### config.mk
export PLATFORM = ihp-sg13g2
export DESIGN_NAME = prog_loader
export DESIGN_NICKNAME = d
export VERILOG_FILES = /design/src/rtl/prog_loader_pkg.sv /design/src/rtl/prog_loader_word_assembler.sv /design/src/rtl/prog_loader.sv
export SDC_FILE = /design/constraint.sdc
export NUM_CORES = 1
export LEC_CHECK = 0
export BUFFER_PORTS_ARGS = -buffer_cell sg13g2_buf_2
export CAP_MARGIN = 20
export CORE_MARGIN = 22
export CORE_UTILIZATION = 50
export CTS_CLUSTER_SIZE = 5
export DETAILED_ROUTE_END_ITERATION = 10
export GPL_TIMING_DRIVEN = 0
export PLACE_DENSITY = 0.75
export SLEW_MARGIN = 20
export SYNTH_ARGS = -nofsm -noshare
export SYNTH_HDL_FRONTEND = slang
export SYNTH_HIERARCHICAL = 1
export SYNTH_SLANG_ARGS = --single-unit
### constraint.sdc
create_clock -name clock_i -period 2.7 [get_ports clock_i]
set_clock_uncertainty 0.15 [all_clocks]
set_input_delay 0.27 -clock clock_i [delete_from_list [all_inputs] [get_ports clock_i]]
set_output_delay 0.27 -clock clock_i [all_outputs]
set_load 0.01 [all_outputs]
### src/rtl/prog_loader_pkg.sv
`default_nettype none
// ============================================================================
//  Module      : prog_loader_pkg
//  Description : Shared types and constants for the program loader. This
//                covers the loader state encoding and the instruction-memory
//                word geometry.
//  Revision    : 1.0 - initial release
// ============================================================================
package prog_loader_pkg;

    localparam int BYTE_W         = 8;
    localparam int WORD_W         = 32;
    localparam int BYTES_PER_WORD = 4;

    typedef enum logic [2:0] {
        ST_IDLE   = 3'd0,
        ST_LEN_LO = 3'd1,
        ST_LEN_HI = 3'd2,
        ST_DATA   = 3'd3,
        ST_WRITE  = 3'd4,
        ST_CSUM   = 3'd5,
        ST_DONE   = 3'd6
    } state_t;

endpackage
`default_nettype wire

### src/rtl/prog_loader_word_assembler.sv
`default_nettype none
// ============================================================================
//  Module      : word_assembler
//  Description : Packs little-endian bytes into a 32-bit word. The first byte
//                received lands in bits [7:0]. word_ready_o pulses
//                combinationally with the fourth accepted byte of each word.
//  Revision    : 1.0 - initial release
// ============================================================================
module word_assembler
    import prog_loader_pkg::*;
(
    input  logic              clock_i,
    input  logic              reset_i,
    input  logic              clear_i,
    input  logic              byte_valid_i,
    input  logic [BYTE_W-1:0] byte_i,
    output logic [WORD_W-1:0] word_o,
    output logic              word_ready_o
);

    logic [1:0]        cnt_q, cnt_d;
    logic [WORD_W-1:0] word_q, word_d;

    // Shift each new byte in from the top so the earliest byte ends up lowest.
    always_comb begin
        cnt_d  = cnt_q;
        word_d = word_q;
        if (clear_i) begin
            cnt_d  = 2'd0;
            word_d = '0;
        end else if (byte_valid_i) begin
            word_d = {byte_i, word_q[WORD_W-1:BYTE_W]};
            cnt_d  = cnt_q + 2'd1;
        end
    end

    // Byte counter and shift register storage.
    always_ff @(posedge clock_i or posedge reset_i) begin
        if (reset_i) begin
            cnt_q  <= 2'd0;
            word_q <= '0;
        end else begin
            cnt_q  <= cnt_d;
            word_q <= word_d;
        end
    end

    assign word_o       = word_q;
    assign word_ready_o = byte_valid_i && !clear_i && (cnt_q == 2'd3);

endmodule
`default_nettype wire

### src/rtl/prog_loader.sv
`default_nettype none
// ============================================================================
//  Module      : prog_loader
//  Description : Receives a byte-serial program image (16-bit LE word count,
//                then LE data words). It writes the words into instruction
//                memory from word 0 and holds the CPU in reset until the
//                image is complete and valid.
//                Optional macro PROG_LOADER_CHECKSUM_EN adds a trailing XOR
//                checksum byte that must match all data bytes.
//  Revision    : 1.0 - initial release
// ============================================================================
module prog_loader
    import prog_loader_pkg::*;
#(
    parameter int IM_DEPTH = 1024,
    parameter int AW       = 10
) (
    input  logic              clock_i,
    input  logic              reset_i,
    input  logic              start_i,
    input  logic [BYTE_W-1:0] rx_data_i,
    input  logic              rx_valid_i,
    output logic              rx_ready_o,
    output logic              im_we_o,
    output logic [AW-1:0]     im_addr_o,
    output logic [WORD_W-1:0] im_wdata_o,
    output logic              cpu_hold_o,
    output logic              busy_o,
    output logic              done_o,
    output logic              err_o
);

    localparam logic [16:0] C_DEPTH = 17'(IM_DEPTH);
`ifdef PROG_LOADER_CHECKSUM_EN
    localparam state_t C_TAIL_ST = ST_CSUM;
`else
    localparam state_t C_TAIL_ST = ST_DONE;
`endif

    state_t            state_q, state_d;
    logic [BYTE_W-1:0] len_lo_q, len_lo_d;
    logic [15:0]       remain_q, remain_d;
    logic [AW-1:0]     addr_q, addr_d;
    logic              err_q, err_d;
`ifdef PROG_LOADER_CHECKSUM_EN
    logic [BYTE_W-1:0] csum_q, csum_d;
`endif

    logic              asm_clear;
    logic              asm_valid;
    logic              asm_ready;
    logic [15:0]       w_len;

    assign w_len     = {rx_data_i, len_lo_q};
    assign asm_valid = (state_q == ST_DATA) && rx_valid_i;

    word_assembler u_asm (
        .clock_i      (clock_i),
        .reset_i      (reset_i),
        .clear_i      (asm_clear),
        .byte_valid_i (asm_valid),
        .byte_i       (rx_data_i),
        .word_o       (im_wdata_o),
        .word_ready_o (asm_ready)
    );

    // Next-state logic and Moore/Mealy outputs of the load sequencer.
    always_comb begin
        state_d    = state_q;
        len_lo_d   = len_lo_q;
        remain_d   = remain_q;
        addr_d     = addr_q;
        err_d      = err_q;
`ifdef PROG_LOADER_CHECKSUM_EN
        csum_d     = csum_q;
`endif
        asm_clear  = 1'b0;
        rx_ready_o = 1'b0;
        im_we_o    = 1'b0;
        busy_o     = 1'b0;
        done_o     = 1'b0;
        cpu_hold_o = 1'b1;
        case (state_q)
            ST_IDLE, ST_DONE: begin
                if (state_q == ST_DONE) begin
                    done_o     = 1'b1;
                    cpu_hold_o = err_q;
                end
                if (start_i) begin
                    // Restart from DONE grabs the CPU again immediately.
                    cpu_hold_o = 1'b1;
                    state_d    = ST_LEN_LO;
                    err_d      = 1'b0;
                    addr_d     = '0;
                    asm_clear  = 1'b1;
`ifdef PROG_LOADER_CHECKSUM_EN
                    csum_d     = '0;
`endif
                end
            end
            ST_LEN_LO: begin
                rx_ready_o = 1'b1;
                busy_o     = 1'b1;
                if (rx_valid_i) begin
                    len_lo_d = rx_data_i;
                    state_d  = ST_LEN_HI;
                end
            end
            ST_LEN_HI: begin
                rx_ready_o = 1'b1;
                busy_o     = 1'b1;
                if (rx_valid_i) begin
                    remain_d = w_len;
                    if (w_len == 16'd0) begin
                        state_d = C_TAIL_ST;
                    end else if ({1'b0, w_len} > C_DEPTH) begin
                        // Oversized image is rejected before touching memory.
                        err_d   = 1'b1;
                        state_d = ST_DONE;
                    end else begin
                        state_d = ST_DATA;
                    end
                end
            end
            ST_DATA: begin
                rx_ready_o = 1'b1;
                busy_o     = 1'b1;
                if (rx_valid_i) begin
`ifdef PROG_LOADER_CHECKSUM_EN
                    csum_d = csum_q ^ rx_data_i;
`endif
                    if (asm_ready) begin
                        state_d = ST_WRITE;
                    end
                end
            end
            ST_WRITE: begin
                busy_o   = 1'b1;
                im_we_o  = 1'b1;
                addr_d   = addr_q + AW'(1);
                remain_d = remain_q - 16'd1;
                state_d  = (remain_q == 16'd1) ? C_TAIL_ST : ST_DATA;
            end
`ifdef PROG_LOADER_CHECKSUM_EN
            ST_CSUM: begin
                rx_ready_o = 1'b1;
                busy_o     = 1'b1;
                if (rx_valid_i) begin
                    if (rx_data_i != csum_q) begin
                        err_d = 1'b1;
                    end
                    state_d = ST_DONE;
                end
            end
`endif
            default: begin
                state_d = ST_IDLE;
            end
        endcase
    end

    // State and datapath registers.
    always_ff @(posedge clock_i or posedge reset_i) begin
        if (reset_i) begin
            state_q  <= ST_IDLE;
            len_lo_q <= '0;
            remain_q <= '0;
            addr_q   <= '0;
            err_q    <= 1'b0;
`ifdef PROG_LOADER_CHECKSUM_EN
            csum_q   <= '0;
`endif
        end else begin
            state_q  <= state_d;
            len_lo_q <= len_lo_d;
            remain_q <= remain_d;
            addr_q   <= addr_d;
            err_q    <= err_d;
`ifdef PROG_LOADER_CHECKSUM_EN
            csum_q   <= csum_d;
`endif
        end
    end

    assign im_addr_o = addr_q;
    assign err_o     = err_q;

endmodule
`default_nettype wire

## Word level (Yosys, flattened, before mapping)

Cells that the tools add are included.

| storage, ports and cells | value |
|---|---|
| register bits after elaboration | 72 |
| bits of input ports | 12 |
| word-level logic and storage cells | 75 |

| cells by class | value |
|---|---|
| add/subtract/negate cells | 3 |
| magnitude comparators | 1 |
| equality and inequality tests | 14 |
| multiplexer cells | 32 |
| reductions and logical operators | 18 |

Operators by type and width:

| kind | count |
|---|---|
| two-way mux 32 bit | 2 |
| one-hot mux 16 bit (2 select lines) | 1 |
| two-way mux 3 bit | 8 |
| one-hot mux 10 bit (2 select lines) | 1 |
| == test 16 x 1 -> 1 bit (second input constant) | 1 |
| > comparator 16 x 11 -> 1 bit (second input constant) | 1 |
| zero test 16 bit | 1 |
| two-way mux 16 bit | 1 |
| subtractor 16 x 1 -> 16 bit (second input constant) | 1 |
| one-hot mux 3 bit (5 select lines) | 1 |
| two-way mux 1 bit | 14 |
| != test 2 bit (second input constant) | 7 |
| adder 10 x 1 -> 10 bit (second input constant) | 1 |
| two-way mux 10 bit | 1 |
| AND reduction 5 bit | 2 |
| nonzero test 2 bit | 4 |
| == test 3 x 2 -> 1 bit (second input constant) | 2 |
| == test 3 bit (second input constant) | 2 |
| AND reduction 2 bit | 3 |
| two-way mux 2 bit | 2 |
| OR reduction 4 bit | 1 |
| == test 3 x 1 -> 1 bit (second input constant) | 1 |
| logical AND 1 bit | 3 |
| zero test 3 bit | 1 |
| other kinds (6) | 6 |

## Longest topological paths before layout

Gate-level depths: netlist (run 1).

| logic depth | value |
|---|---|
| word-level depth | 9 |
| mapped depth | 11 |

## Cells and area by module

Netlist (run 1), hierarchy kept.

Modules (own cells, without submodules):

| module | instances | cells an instance | area an instance (µm²) |
|---|---|---|---|
| prog_loader | 1 | 247 | 3859.0 |
| word_assembler | 1 | 149 | 2819.6 |

## Least setup slack after synthesis (run 1)

Ideal clock, no wire load.

| timing path | value |
|---|---|
| path kind | reg-to-reg |
| start | register state_q[1] |
| end | register state_q[2] |
| setup time | 0.130 ns |
| arrival time | 1.101 ns |
| required time | 2.420 ns |
| setup slack | 1.320 ns |
| cell stages (with the launch flop) | 11 |
| buffers on the path | 2 |
| cell sequence | dfrbpq_1 buf_8 nand2b_1 nor2_1 buf_16 nand2_2 nor2b_1 nor2_1 a21oi_1 o21ai_1 a22oi_1 |

| between the ends | value |
|---|---|
| elaborated cells on any way between the ends | 19 |

RTL lines:

| element | line | RTL |
|---|---|---|
| from (decl) | prog_loader.sv:40 | `state_t state_q, state_d;` |
| from (signal assigned) | prog_loader.sv:174 | `state_q <= state_d;` |
| == test 3 x 2 -> 1 bit | prog_loader.sv:55 | `assign asm_valid = (state_q == ST_DATA) && rx_valid_i;` |
| logical AND 1 bit | prog_loader.sv:55 |  |
| net asm_valid | prog_loader.sv:50 | `logic asm_valid;` |
| logical AND 1 bit (2 in a row) | prog_loader_word_assembler.sv:49 | `assign word_ready_o = byte_valid_i && !clear_i && (cnt_q == 2'd3);` |
| net asm_ready | prog_loader.sv:51 | `logic asm_ready;` |
| != test 2 bit (no line) | - |  |
| AND reduction 5 bit (no line) | - |  |

The timed path passes the listed nets, and every way through them passes these cells.
A chain may end at the register's enable or synchronous reset.

## Worst setup path after layout (run 1)

| timing path | value |
|---|---|
| start | register state_q[1] |
| end | output im_we_o |

| between the ends | value |
|---|---|
| word-level cells in the longest chain between the ends | 2 |

Ends and longest elaborated chain:

| element | line | RTL |
|---|---|---|
| == test 3 bit | prog_loader.sv:83 | `case (state_q)` |
| two-way mux 1 bit | prog_loader.sv:83 |  |
| to (decl) | prog_loader.sv:24 | `output logic im_we_o,` |

Every way passes these cells.

==> results by stage, run 1 <==
Run status:
- The flow ran to the end, but the final reports show violations.
- The checks that failed: fanout limit.

Worst setup path:
- STA puts the critical path data arrival time at 1.60 ns.
- The cell seen most often among critical-path stages is buf_1.
- The kind of cell adding the most delay to the critical path is buffers and inverters.
- The critical path goes through buf_8 > buf_1 > nor2_2 > nand2_2 > inv_2 > buf_1 > buf_1 > buf_2.
- The type of destination of the critical path is an output pin.
- The required time at the worst-slack endpoint is 2.28 ns.
- The critical path contains buffers and inverters numbering 6 combined.
- The category of the critical setup timing path is reg -> out.
- The worst setup path is launched from a register.
- The critical-path maximum fanout is 8.
- The slowest stage of the critical path belongs to the cell buf_1.
- The largest stage delay on the critical path is 0.21 ns.

Clock network:
- The maximum clock path buffer count is 2.
- Post-CTS repair changed the size of 0 cells.
- In this run, post-CTS hold repair placed 8 buffers.
- The clock reaches the later pin of the worst-skew pair after 0.34 ns.
- The clock-pin slew on the worst setup and hold paths is 0.03 ns.
- The clock net sink count is 72.
- The TritonCTS clock tree is built.
- The cell at the root of the clock tree is buf_4.
- The number of setup buffers added after CTS is 0.
- Counting the buffers created by CTS gives 17.
- The H-tree was split into 4 levels.

Drt:
- The total number of vias is 3227.
- The post-detailed-route count of antenna-violating nets is 0.
- In the routed layout, each cell is associated on average with a via count of roughly 6.2.
- The number of iterations in the first detailed-routing pass is 4.
- The total detailed-routing wirelength is around 14 mm.
- After the first detailed-routing iteration, the DRC count stood at 242.
- Dividing the detail-routed wire length by the instance count gives 26.4 um.
- The number of remaining DRC errors is 0.

Job:
- The max-capacitance violation count is 0.

Layout:
- Compared with the post-synthesis result, the final layout area differs by 19.8%.
- The post-route netlist has 21.2% of its cells at a drive strength greater than 1.
- Cells fill approximately three fifths of the core in the end.
- After the last flow step, the layout net total stands at 524.
- Fill cells in the final layout number 704.
- The number of diodes added for antenna fixing is 0.

Worst hold path:
- The worst min-delay path category is in -> reg.

Timing:
- The smallest clock period supported by the final layout is computed as 2.02 ns.
- Final hold analysis gives a worst-case slack of 0.0727 ns.
- The max-fanout violation count was 1.
- In this run the tightest slew margin relative to its limit is 87.2%.
- The final setup slack of the worst path is 0.680 ns.
- The final critical-path share of the clock period is 74.8%.
- For this run, the top clock speed supported by timing is roughly 500 MHz.
- At the pin with the least slew margin, the transition time is 0.322 ns.
- The number of max-slew violations in the final report was 0.
- Setup repair after global routing left no endpoint under its margin.
- The hold violation total from the final report was 0.
- The total of endpoints with negative setup slack in the final report is 0.
- For the final routed database, the setup TNS stands at 0 ns.

Placement:
- The post-DP HPWL is 10.7 mm.
- During placement, the flow inserted port buffers numbering 59.
- The last weighted congestion value of the routability-driven placer is 0.518.
- The worst slack after detailed placement is 0.689 ns.

Synth:
- The fraction of post-synthesis cell area in the top cell type by area is 52.8%.
- When the netlist entered floorplanning its net count stood at between 400 and 500.
- The count of different cell masters after synthesis is 35.
- dfrbpq_1 takes more of the synthesized area than any other cell.
- For this run, the number of Yosys warnings is 4.
- After synthesis the netlist holds a flip-flop and latch count of 72.
- The sequential fraction of the synthesis area is 52.8%.
- The mapped netlist covers 6680 sq um.
- The average cell area after synthesis is 16.9 sq um.
- The synthesized instance count is 396.
- The flip-flop cell with the highest count after synthesis is dfrbpq_1.
- Yosys attributes the largest share of cell area to dfrbpq_1 (53%), nand2_1 (5.9%), nand2b_1 (5.2%).

Die:
- The x dimension of the die is roughly 160 um.
- The die covers approximately 25000 sq um.
- The number of placement rows is 30.
- Once the floorplan was initialized, standard cells occupied 51.1% of the core.
- The vertical die dimension is 160 um.
- The top-level port count is 60.
- The flow inserted 0 tap cells.
- The total core area is 13100 sq um.

Pwr:
- The power density normalized to cell area is approximately 480 nW/um^2.
- The static leakage is 361 nW.
- The peak supply drop is 0.00672 V.

GRT:
- The initial antenna violation count was 0.
- The largest net degree at the start of global routing is 17.
- The number of global-route vias before repair was 3266.
- The combined global-route utilization of all metal layers is 7.34%.
- The first global-routing pass estimated 21.2 mm of wire.
- After global routing the overflow that remains totals 0.
-- power by group --
group / internal (W) / switching (W)
sequential: 0.00190 / 0.000182
clock: 0.000455 / 0.000286
combinational: 0.000473 / 0.000535
-- through the flow --
step	cell area [sq um]	cells	total power (W)
2_1_floorplan	6680	396	0.00271
3_3_place_gp	7210	455	0.00301
3_5_place_dp	7430	485	0.00309
4_1_cts	8000	518	0.00384
5_1_grt	8000	518	0.00401
6_report	8000	518	0.00383
-- worst register-to-register path, stage delays in order, from the launching register on --
cell	delay, ns
dfrbpq_1	0.19
buf_8	0.08
buf_1	0.17
nand2b_1	0.19
nor2_1	0.24
buf_16	0.14
buf_1	0.23
buf_16	0.14
buf_1	0.18
nand2b_1	0.13
a21oi_2	0.05
-- logic make-up (layout without fill, tap and decap cells) --
logic type,count (synthesis),in the layout,share of synthesized area (%)
and+or+nand+nor,180,180,23.7
AOI/OAI and AO/OA,89,89,13.4
xor gates and xnor gates,5,5,1.09
buffers and inverters,41,163,6.52
DFF,72,72,52.8
muxes,9,9,2.45
-- sequential cells by signal, indices dropped and copies added (netlist names) --
signal	cells
err_o	1
remain_q	16
u_asm/word_o	32
state_q	3
u_asm/cnt_q	2
len_lo_q	8
im_addr_o	10
-- synthesized netlist by cell type, drive strengths merged (2+ instances only) --
master / n
nor3: 15
nand2b: 38
nand2: 56
nor2b: 5
nor2: 25
nand3b: 2
nand3: 17
or4: 2
buf: 22
inv: 19
nor4: 7
o21ai: 32
a21oi: 43
a21o: 5
a221oi: 4
xnor2: 4
or2: 6
dfrbpq: 72
mux2: 9
a22oi: 5
nand4: 4
-- worst paths after layout --
kind | from | end | slack (ns) | cells past startpoint
max in group asynchronous | reset_i | u_asm/word_o[22] | 1.63 | 5
worst min-delay path | rx_valid_i | state_q[1] | 0.07 | 3
worst min register to register | u_asm/word_o[26] | u_asm/word_o[18] | 0.15 | 2
min in group asynchronous | reset_i | u_asm/word_o[1] | 0.19 | 3
worst max-delay path | state_q[1] | im_we_o | 0.68 | 8
worst max register to register | state_q[1] | u_asm/word_o[2] | 0.69 | 10
-- routing by layer --
metal / global-route usage, % / wire [um]
Metal5: 0 / 12
Metal4: 0 / 458
Metal3: 11.9 / 6010
Metal2: 18.2 / 7170
-- cell type report --
type | instances | area, sq um | area share (%)
Clock buffer | 17 | 392 | 4.90
Multi-Input combinational cell | 283 | 2720 | 34.0
Buffer | 22 | 330 | 4.13
Timing Repair Buffer | 97 | 884 | 11.0
Inverter | 19 | 105 | 1.32
Clock inverter | 8 | 43.5 | 0.544
Sequential cell | 72 | 3530 | 44.1
-- cell usage in the layout, fill, tap and decap left out, types with 2 or more instances in the layout --
| cell | n |
|---|---|
| inv_1 | 26 |
| dfrbpq_1 | 72 |
| a221oi_1 | 4 |
| buf_16 | 2 |
| nand3_1 | 17 |
| nand4_1 | 4 |
| xnor2_1 | 4 |
| nor4_2 | 2 |
| a21oi_1 | 36 |
| nor2b_1 | 5 |
| nand3b_1 | 2 |
| nor2_2 | 2 |
| buf_4 | 3 |
| nand2b_1 | 38 |
| or2_1 | 6 |
| a21oi_2 | 7 |
| nor2_1 | 23 |
| buf_8 | 20 |
| nor3_1 | 13 |
| nor4_1 | 5 |
| buf_2 | 67 |
| mux2_1 | 9 |
| nand2_2 | 2 |
| or4_1 | 2 |
| dlygate4sd3_1 | 8 |
| a21o_1 | 5 |
| buf_1 | 36 |
| nand2_1 | 54 |
| o21ai_1 | 32 |
| nor3_2 | 2 |
| a22oi_1 | 5 |
Power figures use the tool's default switching activity.
==> run 2, diff against run 1 <==
- ABC_AREA: unset -> 1
- PLACE_DENSITY: 0.75 -> 0.78
- clock period: 2.7 -> 1.8 ns (I/O delays scaled with it)
==> results by stage, run 2 <==
Worst setup path:
- The worst path arrival time is 1.65 ns (was 1.60 ns).
- The category of the critical setup timing path is reg -> reg (was reg -> out).
- The logic depth of the worst register-to-register path came to 12 (was 10).
- The endpoint of the worst-slack reg-to-reg timing path is state_q[0] (was u_asm/word_o[2]).
- The register-to-register path setup slack came to 0.21 ns (was 0.69 ns).
- The type of destination of the critical path is a register (was output pin).
- The source of the worst register-to-register timing path is state_q[2] (was state_q[1]).
- The critical path launch point is state_q[2] (was state_q[1]).
- The critical-path maximum fanout is 6 (was 8).
- The sort of element at the start of the critical path is a register (unchanged).
- The required time at the worst-slack endpoint is 1.86 ns (was 2.28 ns).

Die:
- The top-level port count is 60 (unchanged).
- The area enclosed by the die boundary is 24900 sq um (was 25500 sq um).
- The x dimension of the die is 158 um (was 160 um).
- The vertical die dimension was 158 um (was 160 um).
- The number of placement rows is 29 (was 30).
- The well-tap cell count is 0 (unchanged).
- The total core area is 12400 sq um (was 13100 sq um).
- The starting density of the core is 52.1% (was 51.1%).

Clock network:
- The clock net sink count was 72 (unchanged).
- The cell at the root of the clock tree is buf_4 (unchanged).
- The clock insertion delay at the later pin of the skew report is 0.33 ns (was 0.34 ns).
- The TritonCTS clock tree is built (unchanged).
- The number of clock buffers inserted by TritonCTS is 17 (unchanged).
- The clock-pin slew on the worst setup and hold paths is 0.03 ns (about the same).
- The count of H-tree levels built during CTS is 4 (unchanged).
- The maximum clock path buffer count was 2 (unchanged).

Synth:
- The fraction of post-synthesis cell area in the top cell type by area was 54.6% (was 52.8%).
- The largest area contributor in the netlist is dfrbpq_1 (unchanged).
- The count of different cell masters after synthesis is 26 (was 35).
- The flip-flop cell with the highest count after synthesis is dfrbpq_1 (unchanged).
- Area contributors post-synth: dfrbpq_1 (55%), nand2_1 (9.5%), o21ai_1 (7.9%) (was dfrbpq_1 (53%), nand2_1 (5.9%), nand2b_1 (5.2%)).
- The most repeated cell in the gate-level netlist after synthesis is nand2_1 (was dfrbpq_1).
- Most frequent cells after synthesis: nand2_1 (85), inv_1 (74), dfrbpq_1 (72) (was dfrbpq_1 (72), nand2_1 (54), nand2b_1 (38)).
- The average cell area after synthesis came to 14.9 sq um (was 16.9 sq um).
- The sequential fraction of the synthesis area was 54.6% (was 52.8%).
- The number of storage elements in the synthesis netlist was 72 (unchanged).
- The synthesized instance count is 433 (was 396).
- The number of nets in the synthesized netlist is 445 (was 408).
- The post-synthesis cell area is 6460 sq um (was 6680 sq um).
- The warning count from the yosys run was 4 (unchanged).

Timing:
- The actual slew at the worst max-slew pin came to 0.248 ns (was 0.322 ns).
- The number of max-slew violations in the final report is 0 (unchanged).
- RSZ-0062 raised after global routing: no (unchanged).
- The total of endpoints with negative setup slack in the final report is 0 (unchanged).
- The upper clock frequency limit is 627 MHz.
- The final sum of negative setup slack is 0 ns (unchanged).
- The final critical-path share of the clock period is 88.6%.
- The relative slew slack is 90.1% (was 87.2%).
- The final setup slack of the worst path is 0.205 ns (was 0.680 ns).
- The max-fanout violation count is 1 (unchanged).
- Counting I/O delays and the setup requirement, the final critical path takes 1.59 ns.
- The hold violation total from the final report is 0 (unchanged).

Placement:
- The post-DP HPWL was 9.87 mm (was 10.7 mm).
- The last weighted congestion value of the routability-driven placer is 0.495 (was 0.518).
- The worst slack after detailed placement came to 0.0568 ns (was 0.689 ns).
- The count of buffers inserted at the top-level ports is 59 (unchanged).

Run status:
- Outcome: finished with violations (unchanged).
- Violated checks: fanout limit (unchanged).

Worst hold path:
- The terminating pin of the worst hold path is len_lo_q[1] (was state_q[1]).
- The hold path depth came to 4 (was 3).
- The startpoint of the tightest hold check path is rx_valid_i (unchanged).
- The worst min-delay path category is in -> reg (unchanged).

Pwr:
- The peak supply drop is 0.0137 V (was 0.00672 V).
- The switching component of the power is 0.00170 W (was 0.00100 W).
- The final total power is 0.00609 W (was 0.00383 W).
- The internal power is 0.00438 W (was 0.00282 W).
- The portion of total power attributed to the clock network is 18.4% (was 19.4%).
- The switching fraction of total power was 28.0% (was 26.2%).
- The power density normalized to cell area was 783 nW/um^2 (was 479 nW/um^2).
- The fraction of power consumed by sequential logic is 53.6% (was 54.3%).
- The static leakage is 335 nW (was 361 nW).
- The fraction of power consumed by combinational cells is 28.0% (was 26.3%).

Layout:
- The commonest non-fill, non-tap cell in the layout is nand2_1 (was dfrbpq_1).
- The share of cells above drive strength 1 is 19.4% (was 21.2%).
- The final cell utilization of the core is 62.6% (was 61.2%).
- Commonest cells after routing, fill and taps aside: nand2_1 (85), inv_1 (82), dfrbpq_1 (72) (was dfrbpq_1 (72), buf_2 (67), nand2_1 (54)).
- The final net count is 558 (was 524).
- The number of diodes added for antenna fixing came to 0 (unchanged).
- The area added between synthesis and finish is 20.3% (was 19.8%).
- The number of flip-flops under the largest register name was 32 (unchanged).

Job:
- The max-capacitance violation count came to 0 (unchanged).

GRT:
- The initial antenna violation count came to 0 (unchanged).
- The combined global-route utilization of all metal layers is 7.12% (was 7.34%).
- The largest net degree at the start of global routing is 17 (unchanged).
- The aggregate global routing overflow is 0 (unchanged).
- The number of global-route vias before repair is 3184 (was 3266).
- The first-pass GRT wire length is 19.9 mm (was 21.2 mm).

Drt:
- The detail-routed via count per cell was 5.68 (was 6.23).
- The number of iterations in the first detailed-routing pass is 4 (unchanged).
- The total detailed-routing wirelength is 12.6 mm (was 13.7 mm).
- The average detailed-routed wire length per instance is 22.8 um (was 26.4 um).
- The number of remaining DRC errors came to 0 (unchanged).
- The starting DRC count in detailed routing is 169 (was 242).
- The post-detailed-route count of antenna-violating nets came to 0 (unchanged).
- The total number of vias is 3137 (was 3227).
==> run 2: kinds of logic (layout without fill, tap and decap cells) <==
| logic type | Yosys count | in the layout | synth area share (%) |
|---|---|---|---|
| simple gates | 187 | 187 | 23.8 |
| mux | 2 | 2 | 0.561 |
| compound gates | 83 | 83 | 11.9 |
| buf+inv | 89 | 208 | 9.18 |
| flops | 72 | 72 | 54.6 |
==> run 2: power by group through the flow <==
stage                     Sequential (W)  Clock [W]  Combinational, W
after detailed placement         0.00328          0           0.00170
after global routing             0.00331    0.00120           0.00191
after CTS                        0.00326    0.00114           0.00172
after floorplan                  0.00329          0           0.00103
final                            0.00326    0.00112           0.00170
after global placement           0.00326          0           0.00159
==> run 2: worst max-delay path by stage <==
stage | end | cells past startpoint
final | state_q[0] | 12
after global routing | state_q[0] | 12
after CTS | state_q[0] | 12
after detailed placement | state_q[0] | 12
after global placement | state_q[0] | 12
after floorplan | state_q[0] | 12
==> run 2: worst max-delay path, stage by stage, from the launching register on <==
cell	delay [ns]
dfrbpq_1	0.23
inv_1	0.06
nand2_1	0.10
nor2_1	0.11
inv_1	0.07
nor2_2	0.11
nand2_2	0.08
buf_4	0.09
nor3_1	0.08
nand2b_1	0.10
nand4_1	0.13
nor2_1	0.08
a21oi_1	0.08
==> run 2: area by class of cell <==
type,count,area [sq um]
Fill cell,657,4640
Buffer,11,161
Timing Repair Buffer,94,871
Inverter,78,432
Sequential cell,72,3530
Multi-Input combinational cell,272,2350
Clock inverter,8,43.5
Clock buffer,17,392
==> run 2: routing by layer <==
metal | part of all wire [%] | vias to the layer above | track usage (%) | routed length [um]
Metal3 | 43 | 52 | 11.0 | 5430
Metal1 | - | 1659 | - | -
Metal5 | 0.079 | - | 0 | 10
Metal4 | 2.4 | 2 | 0 | 308
Metal2 | 54 | 1424 | 18.3 | 6830
==> run 2: stage by stage <==
| stage | area [sq um] | hold WS, ns | cells |
|---|---|---|---|
| after floorplan | 6460 | 0.118 | 433 |
| after global placement | 7000 | 0.126 | 492 |
| after detailed placement | 7170 | 0.131 | 516 |
| after CTS | 7760 | 0.0371 | 550 |
| after global routing | 7770 | 0.0720 | 552 |
| final | 7770 | 0.0583 | 552 |
==> run 2: timing repair <==
| item | CTS | global route |
|---|---|---|
| endpoints found under the hold margin | 22 | 0 |
| hold buffers | 9 | 0 |
| setup buffers | 0 | 2 |
| endpoints found under the setup margin | 0 | 3 |
| gates resized for setup | 0 | 1 |
==> run 3, diff against run 2 <==
- SKIP_CTS_REPAIR_TIMING: unset -> 1
- SYNTH_HIERARCHICAL: 1 -> unset
==> results by stage, run 3 <==
Layout:
- The number of flip-flops under the largest register name is 32 (unchanged).
- The commonest non-fill, non-tap cell in the layout is nand2_1 (unchanged).
- The number of diodes added for antenna fixing is 0 (unchanged).
- The area added between synthesis and finish is 21.6% (was 20.3%).
- The area of all placed cells without fillers is 7710 sq um (was 7770 sq um).
- Commonest cells after routing, fill and taps aside: nand2_1 (72), dfrbpq_1 (69), buf_2 (68) (was nand2_1 (85), inv_1 (82), dfrbpq_1 (72)).
- The final cell count without fillers was 534 (was 552).
- The final net count is 540 (was 558).
- The count of filler cells inserted in the layout is 632 (was 657).
- The share of cells above drive strength 1 came to 22.8% (was 19.4%).

Timing:
- The upper clock frequency limit is 588 MHz (was 627 MHz).
- The relative slew slack is 86.7% (was 90.1%).
- The hold violation total from the final report is 0 (unchanged).
- The post-layout minimum cycle time is 1.70 ns (was 1.59 ns).
- The final sum of negative setup slack is 0 ns (unchanged).
- The max-fanout violation count is 1 (unchanged).
- The final setup slack of the worst path is 0.0980 ns (was 0.205 ns).
- The actual slew at the worst max-slew pin came to 0.332 ns (was 0.248 ns).
- The number of max-slew violations in the final report came to 0 (unchanged).
- The total of endpoints with negative setup slack in the final report was 0 (unchanged).
- RSZ-0062 raised after global routing: no (unchanged).
- The final critical-path share of the clock period is 94.6% (was 88.6%).

Drt:
- The average detailed-routed wire length per instance is 24.3 um (was 22.8 um).
- The number of iterations in the first detailed-routing pass is 4 (unchanged).
- The number of remaining DRC errors is 0 (unchanged).
- The post-detailed-route count of antenna-violating nets is 0 (unchanged).
- The detail-routed via count per cell is 5.91 (was 5.68).
- The total detailed-routing wirelength is 13.0 mm (was 12.6 mm).
- The starting DRC count in detailed routing is 214 (was 169).
- The total number of vias was 3155 (was 3137).

Placement:
- The post-DP HPWL came to 10.2 mm (was 9.87 mm).
- The cell area after placement was 7070 sq um (was 7170 sq um).
- The count of buffers inserted at the top-level ports is 59 (unchanged).
- The count of placed standard cells including taps was 499 (was 516).
- The worst slack after detailed placement is -0.214 ns (was 0.0568 ns).
- The last weighted congestion value of the routability-driven placer is 0.507 (was 0.495).

GRT:
- The number of global-route vias before repair is 3138 (was 3184).
- The largest net degree at the start of global routing came to 17 (unchanged).
- The aggregate global routing overflow is 0 (unchanged).
- The first-pass GRT wire length is 20.6 mm (was 19.9 mm).
- The combined global-route utilization of all metal layers is 7.52% (was 7.12%).
- The initial antenna violation count is 0 (unchanged).

Worst setup path:
- The worst path arrival time is 1.37 ns (was 1.65 ns).
- The count of buffering cells on the critical path with inverters included is 6 (was 3).
- The critical-path maximum fanout is 8 (was 6).
- The type of destination of the critical path is an output pin (was register).
- Sequence of cells on the critical path: nor2_2 > inv_1 > nor2_2 > buf_2 > buf_2 > buf_2 > buf_4 > buf_2 (was inv_1 > nand2_1 > nor2_1 > inv_1 > nor2_2 > nand2_2 > buf_4 > nor3_1 > nand2b_1 > nand4_1 > nor2_1 > a21oi_1).
- The largest stage delay on the critical path is 0.22 ns (was 0.23 ns).
- The category of the critical setup timing path is reg -> out (was reg -> reg).
- The required time at the worst-slack endpoint is 1.47 ns (was 1.86 ns).
- The kind of cell adding the most delay to the critical path is buffers and inverters (was simple AND/OR/NAND/NOR gates).
- Counting stages on the worst path, the most repeated cell is buf_2.
- The slowest cell on the critical path is dfrbpq_2 (was dfrbpq_1).
- The sort of element at the start of the critical path is a register (unchanged).
- The register-to-register path setup slack is 0.13 ns (was 0.21 ns).

Clock network:
- The clock insertion delay at the later pin of the skew report came to 0.33 ns (about the same).
- The clock net sink count came to 72 (unchanged).
- The count of H-tree levels built during CTS was 4 (unchanged).
- The cell at the root of the clock tree is buf_4 (unchanged).
- The clock-pin slew on the worst setup and hold paths is 0.03 ns (about the same).
- The maximum clock path buffer count came to 2 (unchanged).
- The TritonCTS clock tree is built (unchanged).
- The number of clock buffers inserted by TritonCTS is 17 (unchanged).

Synth:
- The average cell area after synthesis came to 15.3 sq um (was 14.9 sq um).
- The number of storage elements in the synthesis netlist is 72 (unchanged).
- The sequential fraction of the synthesis area is 55.6% (was 54.6%).
- The dominant combinational cell family by area after synthesis is simple AND/OR/NAND/NOR gates (unchanged).
- The synthesized instance count is 413 (was 433).
- The number of nets in the synthesized netlist was 425 (was 445).
- The multiplexer share of the synthesized area is 0.286% (was 0.561%).
- The flip-flop cell with the highest count after synthesis was dfrbpq_1 (unchanged).
- The count of different cell masters after synthesis is 24 (was 26).
- Area contributors post-synth: dfrbpq_1 (56%), o21ai_1 (8.7%), nand2_1 (8.2%) (was dfrbpq_1 (55%), nand2_1 (9.5%), o21ai_1 (7.9%)).
- The compound-cell area share of the yosys netlist is 13.2% (was 11.9%).
- Most frequent cells after synthesis: dfrbpq_1 (72), nand2_1 (72), o21ai_1 (61) (was nand2_1 (85), inv_1 (74), dfrbpq_1 (72)).
- The fraction of post-synthesis cell area in the top cell type by area is 55.6% (was 54.6%).
- The fraction of synthesized cell area in xor and xnor cells is 0% (unchanged).
- The post-synthesis cell area is 6340 sq um (was 6460 sq um).
- The simple-gate area share of the yosys netlist is 23.9% (was 23.8%).
- The warning count from the yosys run was 1 (was 4).
- The largest area contributor in the netlist is dfrbpq_1 (unchanged).

Job:
- The max-capacitance violation count came to 0 (unchanged).

Die:
- The total core area is 12300 sq um (was 12400 sq um).
- The x dimension of the die is 157 um (was 158 um).
- The area enclosed by the die boundary was 24500 sq um (was 24900 sq um).
- The starting density of the core is 51.5% (was 52.1%).
- The vertical die dimension is 157 um (was 158 um).
- The top-level port count is 60 (unchanged).
- The number of placement rows is 29 (unchanged).
- The well-tap cell count is 0 (unchanged).

Pwr:
- The final total power is 0.00571 W (was 0.00609 W).
- The power density normalized to cell area is 740 nW/um^2 (was 783 nW/um^2).
- The static leakage is 336 nW (was 335 nW).
- The peak supply drop is 0.00928 V (was 0.0137 V).

Run status:
- Outcome: finished with violations (unchanged).
- Violated checks: fanout limit (unchanged).

Worst hold path:
- The worst min-delay path category is in -> async (was in -> reg).
run 3: final cells by class:
| class | instances | area [sq um] | area share, % |
|---|---|---|---|
| repair buffers | 96 | 927 | 12.0 |
| inverters | 59 | 336 | 4.35 |
| flip-flops and latches | 72 | 3530 | 45.8 |
| multi-input cells | 272 | 2370 | 30.7 |
| plain buffers | 10 | 111 | 1.44 |
| clock buffers | 17 | 392 | 5.08 |
| clock inverters | 8 | 43.5 | 0.565 |
run 3: cell families (layout without fill, tap and decap cells):
kind of cell           after synthesis  count (layout)
muxes                                1               1
AOI/OAI and AO/OA                   90              90
DFF                                 72              72
and+or+nand+nor                    181             181
buffers and inverters               69             190
run 3: worst paths after layout:
check                                 from         endpoint  cells past startpoint
max                             state_q[1]          im_we_o                      8
min                                reset_i      remain_q[6]                      3
max reg2reg                     state_q[0]  u_asm.word_o[2]                     14
min reg2reg                u_asm.word_o[0]  u_asm.word_o[0]                      2
max in group asynchronous          reset_i     im_addr_o[7]                      6
min in group clock_i       u_asm.word_o[0]  u_asm.word_o[0]                      2
run 3: routing by layer:
metal   track usage, %  wire [um]  up-vias
Metal1               -          -     1636
Metal2            18.8       6550     1436
Metal3            12.1       5830       83
Metal4               0        594        0
Metal5               0          0        -
run 3: where the power goes:
group	total (W)	internal (W)	switching [W]
Sequential	0.00307	0.00284	0.000237
Combinational	0.00151	0.000594	0.000919
Clock	0.00112	0.000682	0.000436
Total	0.00571	0.00411	0.00159
run 3: worst min-delay path: stages:
cell and delay (ns):
buf_2 0.06, inv_1 0.03, buf_1 0.11
run 3: per-stage QoR:
| stage | util [%] | hold WS, ns |
|---|---|---|
| floorplan | - | 0.111 |
| global placement | 55.8 | 0.123 |
| detailed placement | 57.4 | 0.130 |
| CTS | 61.0 | -0.0989 |
| global route | 62.6 | 0.0220 |
| finish | 62.6 | 0.0180 |
